--- src/rtl/retire_monitor_pkg.sv ---
// Shared types and default sizes for the retire monitor.
package retire_monitor_pkg;

  localparam int DEF_ADDR_WIDTH   = 32;
  localparam int DEF_DATA_WIDTH   = 32;
  localparam int DEF_ARCH_REGS    = 32;
  localparam int DEF_PHY_REGS     = 64;
  localparam int DEF_PHY_WIDTH    = 6;
  localparam int DEF_RETIRE_WIDTH = 2;
  localparam int DEF_CNT_WIDTH    = 32;

  localparam int DEF_ARCH_IDX_WIDTH = $clog2(DEF_ARCH_REGS);

  // Run-control phases of the monitor.
  typedef enum logic [1:0] {
    IDLE,
    RUN,
    DUMP,
    HALT
  } monitor_state_t;

  // One architectural-register dump record at default sizes.
  typedef struct packed {
    logic [DEF_ARCH_IDX_WIDTH-1:0] idx;
    logic [DEF_DATA_WIDTH-1:0]     data;
  } dump_rec_t;

  // Which RAT feeds the dump: speculative after done, committed after timeout.
  typedef enum logic {
    SEL_FRONT,
    SEL_BACK
  } rat_sel_t;

endpackage

--- src/rtl/retire_monitor_popcount_n.sv ---
// Combinational population count of an N-bit vector.
module popcount_n #(
  parameter int N = 2,
  parameter int W = $clog2(N + 1)
) (
  input  logic [N-1:0] bits,
  output logic [W-1:0] count
);

  // Sum the set bits.
  always_comb begin
    // NOTE: combinational blocks assign every output a default first and use
    // blocking '=', so no latch is inferred and later statements see earlier ones.
    count = '0;
    for (int i = 0; i < N; i++) begin
      count = count + W'(bits[i]);
    end
  end

endmodule

--- src/rtl/retire_monitor.sv ---
// Run-control and commit observer: counts cycles and retires, detects done or
// timeout, then streams every architectural register through one PRF port.
module retire_monitor
  import retire_monitor_pkg::*;
#(
  parameter int ADDR_WIDTH   = DEF_ADDR_WIDTH,
  parameter int DATA_WIDTH   = DEF_DATA_WIDTH,
  parameter int ARCH_REGS    = DEF_ARCH_REGS,
  parameter int PHY_REGS     = DEF_PHY_REGS,
  parameter int PHY_WIDTH    = DEF_PHY_WIDTH,
  parameter int RETIRE_WIDTH = DEF_RETIRE_WIDTH,
  parameter int CNT_WIDTH    = DEF_CNT_WIDTH
) (
  input  logic                               clk,
  input  logic                               rst,
  input  logic                               start,
  input  logic [CNT_WIDTH-1:0]               max_cycles,
  input  logic                               done_in,
  input  logic [RETIRE_WIDTH-1:0]            retire_valid,
  input  logic [RETIRE_WIDTH*ADDR_WIDTH-1:0] retire_addr,
  input  logic [ARCH_REGS*PHY_WIDTH-1:0]     front_rat,
  input  logic [ARCH_REGS*PHY_WIDTH-1:0]     back_rat,
  output logic [PHY_WIDTH-1:0]               prf_raddr,
  input  logic [DATA_WIDTH-1:0]              prf_rdata,
  output logic [CNT_WIDTH-1:0]               cycle_count,
  output logic [CNT_WIDTH-1:0]               retired_count,
  output logic [ADDR_WIDTH-1:0]              last_retire_addr,
  output logic                               dump_valid,
  output logic [$clog2(ARCH_REGS)-1:0]       dump_idx,
  output logic [DATA_WIDTH-1:0]              dump_data,
  output logic                               finished_ok,
  output logic                               timed_out,
  output logic                               halted
);

  localparam int IDX_WIDTH = $clog2(ARCH_REGS);
  localparam int POP_WIDTH = $clog2(RETIRE_WIDTH + 1);

  monitor_state_t          state_q, state_d;
  logic [CNT_WIDTH-1:0]    limit_q;
  logic [CNT_WIDTH-1:0]    cycle_q;
  logic [CNT_WIDTH-1:0]    retired_q;
  logic [ADDR_WIDTH-1:0]   last_addr_q;
  logic                    finished_q;
  logic                    timed_q;
  logic                    done_q;
  rat_sel_t                sel_q;
  // Extra MSB marks the drain cycle after the last issue (ARCH_REGS is a power of two).
  logic [IDX_WIDTH:0]      issue_idx_q;
  logic                    rec_valid_q;
  logic [IDX_WIDTH-1:0]    rec_idx_q;

  logic                    start_run;
  logic                    exit_done;
  logic                    exit_timeout;
  logic                    limit_hit;
  logic                    issuing;
  logic [POP_WIDTH-1:0]    retire_pop;
  logic [ADDR_WIDTH-1:0]   newest_addr;
  logic [IDX_WIDTH-1:0]    issue_idx;

  popcount_n #(
    .N (RETIRE_WIDTH),
    .W (POP_WIDTH)
  ) u_popcount (
    .bits  (retire_valid),
    .count (retire_pop)
  );

  // A limit of zero disables the timeout; otherwise this is the last RUN cycle.
  assign limit_hit = (limit_q != '0) && (cycle_q == limit_q - CNT_WIDTH'(1));
  assign issuing   = (state_q == DUMP) && !issue_idx_q[IDX_WIDTH];
  assign issue_idx = issue_idx_q[IDX_WIDTH-1:0];

  // State register.
  always_ff @(posedge clk or posedge rst) begin
    // NOTE: sequential state uses non-blocking '<=' so every flop samples
    // pre-edge values regardless of statement order.
    if (rst) begin
      state_q <= IDLE;
    end else begin
      state_q <= state_d;
    end
  end

  // Next-state and run-control strobes; done beats timeout in the same cycle.
  always_comb begin
    state_d      = state_q;
    start_run    = 1'b0;
    exit_done    = 1'b0;
    exit_timeout = 1'b0;
    unique case (state_q)
      IDLE, HALT: begin
        if (start) begin
          start_run = 1'b1;
          state_d   = RUN;
        end
      end
      RUN: begin
        if (done_q) begin
          exit_done = 1'b1;
          state_d   = DUMP;
        end else if (limit_hit) begin
          exit_timeout = 1'b1;
          state_d      = DUMP;
        end
      end
      DUMP: begin
        if (issue_idx_q[IDX_WIDTH]) begin
          state_d = HALT;
        end
      end
      default: state_d = IDLE;
    endcase
  end

  // PC of the highest-index valid retire port this cycle.
  always_comb begin
    newest_addr = '0;
    for (int k = 0; k < RETIRE_WIDTH; k++) begin
      if (retire_valid[k]) begin
        newest_addr = retire_addr[k*ADDR_WIDTH +: ADDR_WIDTH];
      end
    end
  end

  // Counters, limit and sticky exit flags; frozen outside RUN.
  always_ff @(posedge clk or posedge rst) begin
    if (rst) begin
      limit_q     <= '0;
      cycle_q     <= '0;
      retired_q   <= '0;
      last_addr_q <= '0;
      finished_q  <= 1'b0;
      timed_q     <= 1'b0;
    end else if (start_run) begin
      limit_q     <= max_cycles;
      cycle_q     <= '0;
      retired_q   <= '0;
      last_addr_q <= '0;
      finished_q  <= 1'b0;
      timed_q     <= 1'b0;
    end else if (state_q == RUN) begin
      cycle_q   <= cycle_q + CNT_WIDTH'(1);
      retired_q <= retired_q + CNT_WIDTH'(retire_pop);
      if (|retire_valid) begin
        last_addr_q <= newest_addr;
      end
      if (exit_done) begin
        finished_q <= 1'b1;
      end
      if (exit_timeout) begin
        timed_q <= 1'b1;
      end
    end
  end

  // One-stage done register, only live during RUN so stale done cannot end a new run.
  always_ff @(posedge clk or posedge rst) begin
    if (rst) begin
      done_q <= 1'b0;
    end else begin
      done_q <= (state_q == RUN) && done_in;
    end
  end

  // RAT selection latched at DUMP entry.
  always_ff @(posedge clk or posedge rst) begin
    if (rst) begin
      sel_q <= SEL_FRONT;
    end else if (exit_done) begin
      sel_q <= SEL_FRONT;
    end else if (exit_timeout) begin
      sel_q <= SEL_BACK;
    end
  end

  // Issue index and the one-stage record pipeline matching the PRF read latency.
  always_ff @(posedge clk or posedge rst) begin
    if (rst) begin
      issue_idx_q <= '0;
      rec_valid_q <= 1'b0;
      rec_idx_q   <= '0;
    end else begin
      rec_valid_q <= issuing;
      if (issuing) begin
        rec_idx_q   <= issue_idx;
        issue_idx_q <= issue_idx_q + 1'b1;
      end
      if (exit_done || exit_timeout) begin
        issue_idx_q <= '0;
      end
    end
  end

  // PRF read tag, sampled live from the selected RAT at the current index.
  always_comb begin
    prf_raddr = '0;
    if (issuing) begin
      if (sel_q == SEL_FRONT) begin
        prf_raddr = front_rat[issue_idx*PHY_WIDTH +: PHY_WIDTH];
      end else begin
        prf_raddr = back_rat[issue_idx*PHY_WIDTH +: PHY_WIDTH];
      end
    end
  end

  assign cycle_count      = cycle_q;
  assign retired_count    = retired_q;
  assign last_retire_addr = last_addr_q;
  assign finished_ok      = finished_q;
  assign timed_out        = timed_q;
  assign halted           = (state_q == HALT);
  assign dump_valid       = rec_valid_q;
  assign dump_idx         = rec_valid_q ? rec_idx_q : '0;
  assign dump_data        = rec_valid_q ? prf_rdata : '0;

endmodule

--- config.mk ---
export PLATFORM = ihp-sg13g2
export DESIGN_NAME = retire_monitor
export DESIGN_NICKNAME = d
export VERILOG_FILES = /design/src/rtl/retire_monitor_pkg.sv /design/src/rtl/retire_monitor_popcount_n.sv /design/src/rtl/retire_monitor.sv
export SDC_FILE = /design/constraint.sdc
export NUM_CORES = 1
export LEC_CHECK = 0
export BUFFER_PORTS_ARGS = -buffer_cell sg13g2_buf_2
export CAP_MARGIN = 10
export CORE_ASPECT_RATIO = 1.25
export CORE_MARGIN = 20
export CORE_UTILIZATION = 48
export DETAILED_ROUTE_END_ITERATION = 10
export PLACE_DENSITY = 0.86
export SLEW_MARGIN = 15
export SYNTH_ARGS = -nofsm -noshare
export SYNTH_HDL_FRONTEND = slang
export SYNTH_SLANG_ARGS = --single-unit
export TNS_END_PERCENT = 10
--- constraint.sdc ---
create_clock -name clk -period 5.2 [get_ports clk]
set_input_delay 0.52 -clock clk [delete_from_list [all_inputs] [get_ports clk]]
set_output_delay 0.52 -clock clk [all_outputs]
set_load 0.01 [all_outputs]
==> results of run 1 <==
final cells by class:
class / instances / area, um2 / share of cell area
clock buffers: 49 / 1500 / 0.0555
flip-flops and latches: 146 / 7150 / 0.264
multi-input cells: 763 / 11500 / 0.423
repair buffers: 765 / 6750 / 0.249
clock inverters: 14 / 76.2 / 0.00281
inverters: 30 / 163 / 0.00602
worst reg2reg max path, delay by kind of cell (launching register included):
kind	cells	stage delay, ns
AND/OR/NAND/NOR	4	0.98
AO/OA/AOI/OAI	3	0.68
flip-flops	1	0.24
multiplexers	1	0.19
buffers and inverters	1	0.17
Yosys cell counts (all sizes together) (4+ instances only):
cell type | instances | area (um2)
or2 | 6 | 56.2
nor3 | 16 | 152
nand3 | 32 | 290
nand2 | 61 | 443
buf | 102 | 891
nor2 | 88 | 646
nor4 | 10 | 152
and3 | 9 | 114
nand3b | 4 | 50.8
xnor2 | 45 | 653
mux2 | 47 | 856
nand4 | 26 | 283
nor2b | 8 | 72.6
nand2b | 31 | 281
or3 | 7 | 90.7
a21o | 4 | 50.8
o21ai | 82 | 744
mux4 | 124 | 4720
and2 | 55 | 499
and4 | 9 | 131
xor2 | 36 | 523
dfrbpq | 146 | 7150
inv | 30 | 163
a22oi | 23 | 250
a21oi | 34 | 314
or4 | 4 | 59.9
sequential cells by signal, indices dropped and copies added (netlist names):
name	flops
finished_ok	1
state_q	2
dump_valid	1
last_retire_addr	32
retired_count	32
issue_idx_q	6
rec_idx_q	5
done_q	1
sel_q	1
timed_out	1
limit_q	32
cycle_count	32
placed cells by master (no fill, tap or decap), types with 4 or more instances in the layout:
cell / count
xor2_1: 36
buf_16: 16
buf_8: 33
a22oi_1: 23
or3_1: 6
and3_1: 9
nor2_1: 86
inv_1: 44
xnor2_1: 45
buf_1: 105
nand3b_1: 4
or2_1: 5
and4_1: 9
nor2b_1: 8
nand2_1: 61
nor3_1: 15
a21o_1: 4
buf_2: 660
mux2_1: 45
mux4_1: 124
a21oi_1: 33
dfrbpq_1: 146
o21ai_1: 82
nand2b_1: 31
nand4_1: 26
nor4_2: 4
nand3_1: 32
nor4_1: 6
and2_1: 55
worst min path at each step:
stage                                    start                    to  slack (ns)  cells past startpoint
final                     last_retire_addr[14]  last_retire_addr[14]        0.29                      2
after CTS                              done_in                done_q        0.28                      2
after global routing                   done_in                done_q        0.28                      2
after floorplan                      timed_out             timed_out        0.29                      2
after global placement    last_retire_addr[20]  last_retire_addr[20]        0.27                      2
after detailed placement  last_retire_addr[14]  last_retire_addr[14]        0.28                      2
where the power goes:
group	internal, W	switching (W)
combinational	0.00108	0.000838
clock	0.000919	0.000415
sequential	0.00193	0.000193
total	0.00393	0.00145
cell families after synthesis:
logic type                share of synthesized area
and+or+nand+nor                               0.169
muxes                                         0.284
DFF                                           0.364
AOI/OAI and AO/OA                            0.0705
buffers and inverters                        0.0536
xor gates and xnor gates                     0.0598
metal layers:
metal   global-route usage  share of wire
Metal2               0.388           0.51
Metal5                   0         0.0023
Metal3               0.223           0.41
Metal4              0.0202          0.081
metrics by stage:
stage	total power [W]	hold slack [ns]	instance area (um2)	cells	setup WS, ns
2_1_floorplan	0.00350	0.287	19700	1041	1.98
3_3_place_gp	0.00395	0.271	25500	1704	2.44
3_5_place_dp	0.00403	0.278	25500	1704	2.36
4_1_cts	0.00538	0.282	27100	1767	1.94
5_1_grt	0.00559	0.284	27100	1767	1.82
6_report	0.00538	0.286	27100	1767	1.96
==> impl_metrics.toml, run 1 <==
[route]
drt_first_pass_iters = 5
ant_nets = 0
drtIter0Drc = 868
dr_wl_metal4_mm = 5.73
vias = 11700
drc_errors = 0
wirelength_metal2_mm = 35.6
routedWlPerCell_um = 39.8
dr_wl_metal3_mm = 28.8
wl_mm = 70.3
routed_via_density = 6.64

[yosys]
synth-seq-cells = 146
yosysUniqueCellTypes = 39
syn-num-nets = 1559
syn_area_per_cell_um2 = 18.9
yosysWarnings = 1
syn_area_mm2 = 0.0197
synth_ff_type = "dfrbpq_1"
netlist_instances = 1041
ys_seq_area_frac = 0.364

[global_route]
grt.total_usage = 0.153
grt_pass1_vias = 11600
antenna_found_initial = 0
grt_max_degree = 17
grt_pass1_wl_mm = 97.9
grt_remaining_overflow = 0

[timing]
max_freq_ghz = 0.309
clock_skew_ns = 0.0117
finalMaxSlewViolations = 0
finalHoldViolCount = 0
setup_viol = 0
grt_setup_unrepaired = "false"
max_slew_margin = 0.833
tightest_slew_ns = 0.418
setup_tns_ns = 0
period_needed_ns = 3.24
min_period_over_period = 0.622
drv_fanout = 1

[critical_path]
crit_cells = 10
critPathBufInv = 4
start_kind = "flop"
ff2ff_setup_slack_ns = 2.80
r2r-end = "state_q[1]"
slowest_delay_ns = 0.40
crit_start = "issue_idx_q[0]"
r2r_cells = 9
path_cells = "buf_1, buf_1, buf_1, mux4_1, mux4_1, nand2_1, a21oi_1, a21oi_1, nor2_1, buf_2"
required_ns = 4.68
crit_family = "buffers and inverters"
r2r_start = "limit_q[1]"
crit_path_end = "prf_raddr[0]"
crit_top_cell = "buf_1"
critPathKind = "reg -> out"
crit_fanout = 8
arrival_ns = 2.72
end_kind = "primary output"
cp_slowest_cell = "buf_1"

[clock_tree]
numCtsBuffers = 49
cts_sinks = 146
cts_setup_buffers = 0
tritoncts = "built"
clk_pin_slew_worst_paths_ns = 0.03
post_cts_resized = 0
cts-hold-fix-buffers = 0
h-tree-depth = 5
cts_buffer_depth = 3
clk_latency_ns = 0.37
cts_root_buf = "buf_8"

[die]
initial_core_util = 0.489
die_w_um = 221
fp.dieH_um = 266
tapCellCount = 0
core_mm2 = 0.0403
rows = 59
design.die.area_mm2 = 0.0589
io-pin-count = 661

[placed_design]
gp_congestion = 0.798
portBuffers = 660
hpwlAfterDp_mm = 60.4

[finish]
drive_above_1_share = 0.409
diodes = 0
final_util = 0.674
fin_nets = 2273
fillers = 1790
syn_to_final_growth_pct = 37.8

[job]
drv_cap = 0

[power]
irDropWorstVdd_mv = 4.15
p_leak_nw = 1050
powerDensity_mw_per_mm2 = 198

[outcome]
status = "finished, violations left"
violations = "max-fanout violations"

[min_path]
worstHoldPathType = "reg -> reg"
Note: power is estimated with default switching activity, not from simulation.
==> run 2, diff against run 1 <==
Clock period 5.2 ns to 3.2 ns, I/O delays scaled along.
==> impl_metrics.toml, run 2 (same netlist as run 1, synthesis figures left out) <==
[global_route]
grt_max_degree = 17
grt_pass1_vias = 11600
antenna_found_initial = 0
grt_pass1_wl_mm = 98.3
grt.total_usage = 0.153
grt_remaining_overflow = 0

[critical_path]
ff2ff_setup_slack_ns = 0.87
required_ns = 2.88
start_kind = "flop"
end_kind = "primary output"
crit_fanout = 8
arrival_ns = 2.24
critPathKind = "reg -> out"

[die]
tapCellCount = 0
rows = 59
design.die.area_mm2 = 0.0589
core_mm2 = 0.0403
die_w_um = 221
io-pin-count = 661
fp.dieH_um = 266
initial_core_util = 0.489

[clock_tree]
cts_buffer_depth = 3
tritoncts = "built"
cts_root_buf = "buf_8"
post_cts_resized = 0
cts_setup_buffers = 0
cts-hold-fix-buffers = 0
clk_pin_slew_worst_paths_ns = 0.03
clk_latency_ns = 0.37
cts_sinks = 146
numCtsBuffers = 49
h-tree-depth = 5

[finish]
fin_nets = 2286
syn_to_final_growth_pct = 38.4
diodes = 0
layout_common_cells = "662 x buf_2, 146 x dfrbpq_1, 124 x mux4_1"
final_common_cell = "buf_2"
fillers = 1806
drive_above_1_share = 0.407
stdcell_count = 1780

[timing]
max_slew_margin = 0.831
min_period_over_period = 0.801
setup_viol = 0
max_freq_ghz = 0.390
period_needed_ns = 2.56
drv_fanout = 1
tightest_slew_ns = 0.425
clock_skew_ns = 0.00473
finalHoldViolCount = 0
finalMaxSlewViolations = 0
setup_tns_ns = 0
grt_setup_unrepaired = "false"

[power]
irDropWorstVdd_mv = 3.70
p_leak_nw = 1050
powerDensity_mw_per_mm2 = 322

[outcome]
status = "finished, violations left"
violations = "max-fanout violations"

[route]
ant_nets = 0
vias = 11900
drt_first_pass_iters = 5
dr_wl_metal4_mm = 5.04
dr_wl_metal3_mm = 29.2
drtIter0Drc = 942
routedWlPerCell_um = 39.9
routed_via_density = 6.70
wirelength_metal2_mm = 36.6
wl_mm = 71.0
drc_errors = 0

[job]
drv_cap = 0

[placed_design]
portBuffers = 660
placed_cells = 1717
gp_congestion = 0.794
hpwlAfterDp_mm = 61.0

[min_path]
worstHoldPathType = "in -> reg"
[run 2: cell count changes in the layout (fill, tap and decap cells not counted), sizes merged]
| cell | before | now |
|---|---|---|
| buf | 814 | 827 |
[run 2: area by class of cell]
type	instances	area (um2)	area share
repair buffers	778	6860	0.252
clock buffers	49	1500	0.0552
flip-flops and latches	146	7150	0.263
inverters	30	163	0.00600
clock inverters	14	76.2	0.00280
multi-input cells	763	11500	0.421
[run 2: final timing paths]
kind / depth (start not counted) / start / endpoint
min in group asynchronous: 2 / rst / retired_count[19]
worst min-delay path: 3 / max_cycles[24] / limit_q[24]
worst min register to register: 2 / last_retire_addr[17] / last_retire_addr[17]
worst max-delay path: 8 / issue_idx_q[0] / prf_raddr[5]
max in group asynchronous: 5 / rst / cycle_count[10]
worst max register to register: 9 / limit_q[0] / state_q[1]
[run 2: worst max-delay path: stages (launching register included)]
cell,delay (ns)
dfrbpq_1,0.23
buf_8,0.12
buf_1,0.21
buf_1,0.38
mux4_1,0.32
mux4_1,0.23
mux4_1,0.20
and2_1,0.08
buf_2,0.09
[run 2: layer usage]
layer	vias to the layer above	global-route usage	share of wire
Metal5	-	0.000893	0.0027
Metal1	5519	-	-
Metal2	5719	0.398	0.52
Metal4	13	0.0121	0.071
Metal3	683	0.223	0.41
[run 2: stage by stage]
step / instance area [um2] / util / total power [W] / worst slack, ns / hold WS, ns
6_report: 27200 / 0.676 / 0.00877 / 0.636 / 0.122
3_5_place_dp: 25600 / 0.637 / 0.00657 / 0.931 / 0.276
3_3_place_gp: 25600 / 0.637 / 0.00645 / 1.03 / 0.272
5_1_grt: 27200 / 0.676 / 0.00910 / 0.473 / 0.0980
4_1_cts: 27200 / 0.676 / 0.00875 / 0.634 / 0.108
2_1_floorplan: 19700 / - / 0.00569 / 0.183 / 0.287
[run 2: report_power, final]
part | internal (W) | switching, W | total [W]
sequential | 0.00313 | 0.000315 | 0.00345
combinational | 0.00177 | 0.00139 | 0.00317
clock | 0.00149 | 0.000664 | 0.00216
total | 0.00640 | 0.00237 | 0.00877
==> run 3, diff against run 2 <==
Settings changed: ABC_AREA set to 1, CORE_UTILIZATION 48 to 44, PLACE_DENSITY 0.86 to 0.83.
Clock period 3.2 ns to 2.3 ns, I/O delays scaled along.
==> impl_metrics.toml, run 3 <==
[route]
dr_wl_metal3_mm = 36.9
routedWlPerCell_um = 33.2
dr_wl_metal4_mm = 6.79
drt_first_pass_iters = 6
wl_mm = 82.4
routed_via_density = 6.31
ant_nets = 0
wirelength_metal2_mm = 38.4
vias = 15700
drtIter0Drc = 1498
drc_errors = 0

[timing]
finalMaxSlewViolations = 0
clock_skew_ns = 0.00800
drv_fanout = 1
max_slew_margin = 0.846
grt_setup_unrepaired = "true"
period_needed_ns = 2.37
setup_viol = 12
setup_ws_ns = -0.0747
max_freq_ghz = 0.421
finalHoldViolCount = 0
tightest_slew_ns = 0.385
min_period_over_period = 1.03

[yosys]
syn_area_per_cell_um2 = 12.3
ys_seq_area_frac = 0.353
synth.most_common_cell = "nand3_1"
synthTopCellsByCount = "296 x nand3_1, 211 x nand2_1, 186 x nand2b_1, 166 x inv_1, 146 x dfrbpq_1"
syn-num-nets = 2162
netlist_instances = 1644
netlist_top_cells_area = "dfrbpq_1 35%, nand3_1 13%, nand2b_1 8.3%"
synth_ff_type = "dfrbpq_1"
yosysUniqueCellTypes = 32
yosysTopAreaCell = "dfrbpq_1"
yosysWarnings = 1
yosys.area.top_type_share = 0.353
syn_area_mm2 = 0.0203
synth-seq-cells = 146

[min_path]
worstHoldPathType = "in -> reg"

[critical_path]
cp_slowest_cell = "dfrbpq_2"
start_kind = "flop"
path_cells = "nor2_2, nand4_1, buf_2, nor3_2, nand4_1, nor3_2, nand3_1, buf_2, nor3_2, nand3_1, nand2_1, nand3_1, a21oi_1, nand3_1, nor3_2, nand3_1, buf_1, nand2_2, nand3_1, nand2_1"
crit_fanout = 4
crit_top_cell = "nand3_1"
slowest_delay_ns = 0.18
arrival_ns = 2.62
required_ns = 2.55
critPathKind = "reg -> reg"
end_kind = "flop"

[finish]
drive_above_1_share = 0.314
fin_nets = 2990
diodes = 0
fillers = 2392
syn_to_final_growth_pct = 42.5
layout_common_cells = "687 x buf_2, 296 x nand3_1, 209 x nand2_1"
final_util = 0.644
final_common_cell = "buf_2"

[global_route]
grt_pass1_wl_mm = 116
grt_pass1_vias = 14900
antenna_found_initial = 0
grt.total_usage = 0.159
grt_remaining_overflow = 0
grt_max_degree = 17

[clock_tree]
cts_root_buf = "buf_8"
tritoncts = "built"
clk_pin_slew_worst_paths_ns = 0.03
clk_latency_ns = 0.37
h-tree-depth = 5
numCtsBuffers = 49
cts-hold-fix-buffers = 0
cts_sinks = 146
cts_buffer_depth = 3

[power]
p_leak_nw = 1200
irDropWorstVdd_mv = 8.69
power_w = 0.0125
powerDensity_mw_per_mm2 = 433

[outcome]
violations = "max-fanout violations, negative setup slack"
status = "finished, violations left"

[die]
design.die.area_mm2 = 0.0649
fp.dieH_um = 280
tapCellCount = 0
initial_core_util = 0.451
io-pin-count = 661
rows = 62
core_mm2 = 0.0449
die_w_um = 232

[job]
drv_cap = 0

[placed_design]
gp_congestion = 0.705
portBuffers = 660
hpwlAfterDp_mm = 70.1
-- run 3: changes by cell type after synthesis, sizes merged, moves of 36 or more --
cell	change
a21oi	+61
a221oi	+67
and2	-51
inv	+139
mux4	-124
nand2	+155
nand2b	+155
nand3	+264
nor3	+52
o21ai	-36
-- run 3: worst paths after layout --
check,start,to,slack (ns),cells after the start
min in group asynchronous,rst,retired_count[26],0.30,3
setup / recovery,limit_q[1],state_q[0],-0.07,20
max in group asynchronous,rst,limit_q[13],1.42,5
hold reg to reg,retired_count[31],retired_count[31],0.29,1
hold / removal,max_cycles[9],limit_q[9],0.03,3
setup reg to reg,limit_q[1],state_q[0],-0.07,20
-- run 3: repair_timing --
item / in CTS / in global routing
setup buffers: 5 / 1
setup endpoints to repair: 16 / 24
hold endpoints to repair: 0 / 0
pin swaps: 5 / 4
resized for setup: 10 / 20
-- run 3: where the power goes --
group	internal (W)	switching, W
Clock	0.00208	0.000935
Combinational	0.00192	0.00287
Sequential	0.00436	0.000332
-- run 3: layout make-up --
class	instances	area (um2)	share of cell area
inverter	169	934	0.0324
clock buffer	49	1500	0.0521
timing repair buffer	893	7840	0.271
multi-input combinational	1213	11400	0.394
clock inverter	14	76.2	0.00264
sequential	146	7160	0.248
-- run 3: stage by stage --
step	worst slack, ns	hold slack, ns	TNS, ns	cells	area [um2]
6_report	-0.0747	0.0306	-0.353	2484	28900
5_1_grt	-0.313	0.0220	-3.85	2484	28900
4_1_cts	-0.0885	0.0227	-0.501	2483	28800
2_1_floorplan	-0.0931	0.282	-0.557	1644	20300
3_5_place_dp	-0.128	0.289	-0.873	2415	27100
3_3_place_gp	-0.0162	0.284	-0.0519	2415	27100
-- run 3: logic make-up after synthesis --
| group | share of synthesized area |
|---|---|
| AO/OA/AOI/OAI | 0.133 |
| multiplexers | 0.0116 |
| XOR/XNOR | 0.0279 |
| buffers and inverters | 0.0891 |
| flip-flops | 0.353 |
| AND/OR/NAND/NOR | 0.385 |
-- run 3: critical path, delay by kind of cell, from the launching register on --
family / cells / cell delay (ns)
AOI/OAI and AO/OA: 1 / 0.10
buffers and inverters: 3 / 0.35
DFF: 1 / 0.18
and+or+nand+nor: 16 / 1.62
-- run 3: routing by layer --
| layer | GRT usage | vias to the layer above | part of all wire |
|---|---|---|---|
| Metal2 | 0.391 | 7337 | 0.47 |
| Metal1 | - | 7357 | - |
| Metal5 | 0.00100 | - | 0.0022 |
| Metal4 | 0.0127 | 20 | 0.082 |
| Metal3 | 0.249 | 954 | 0.45 |
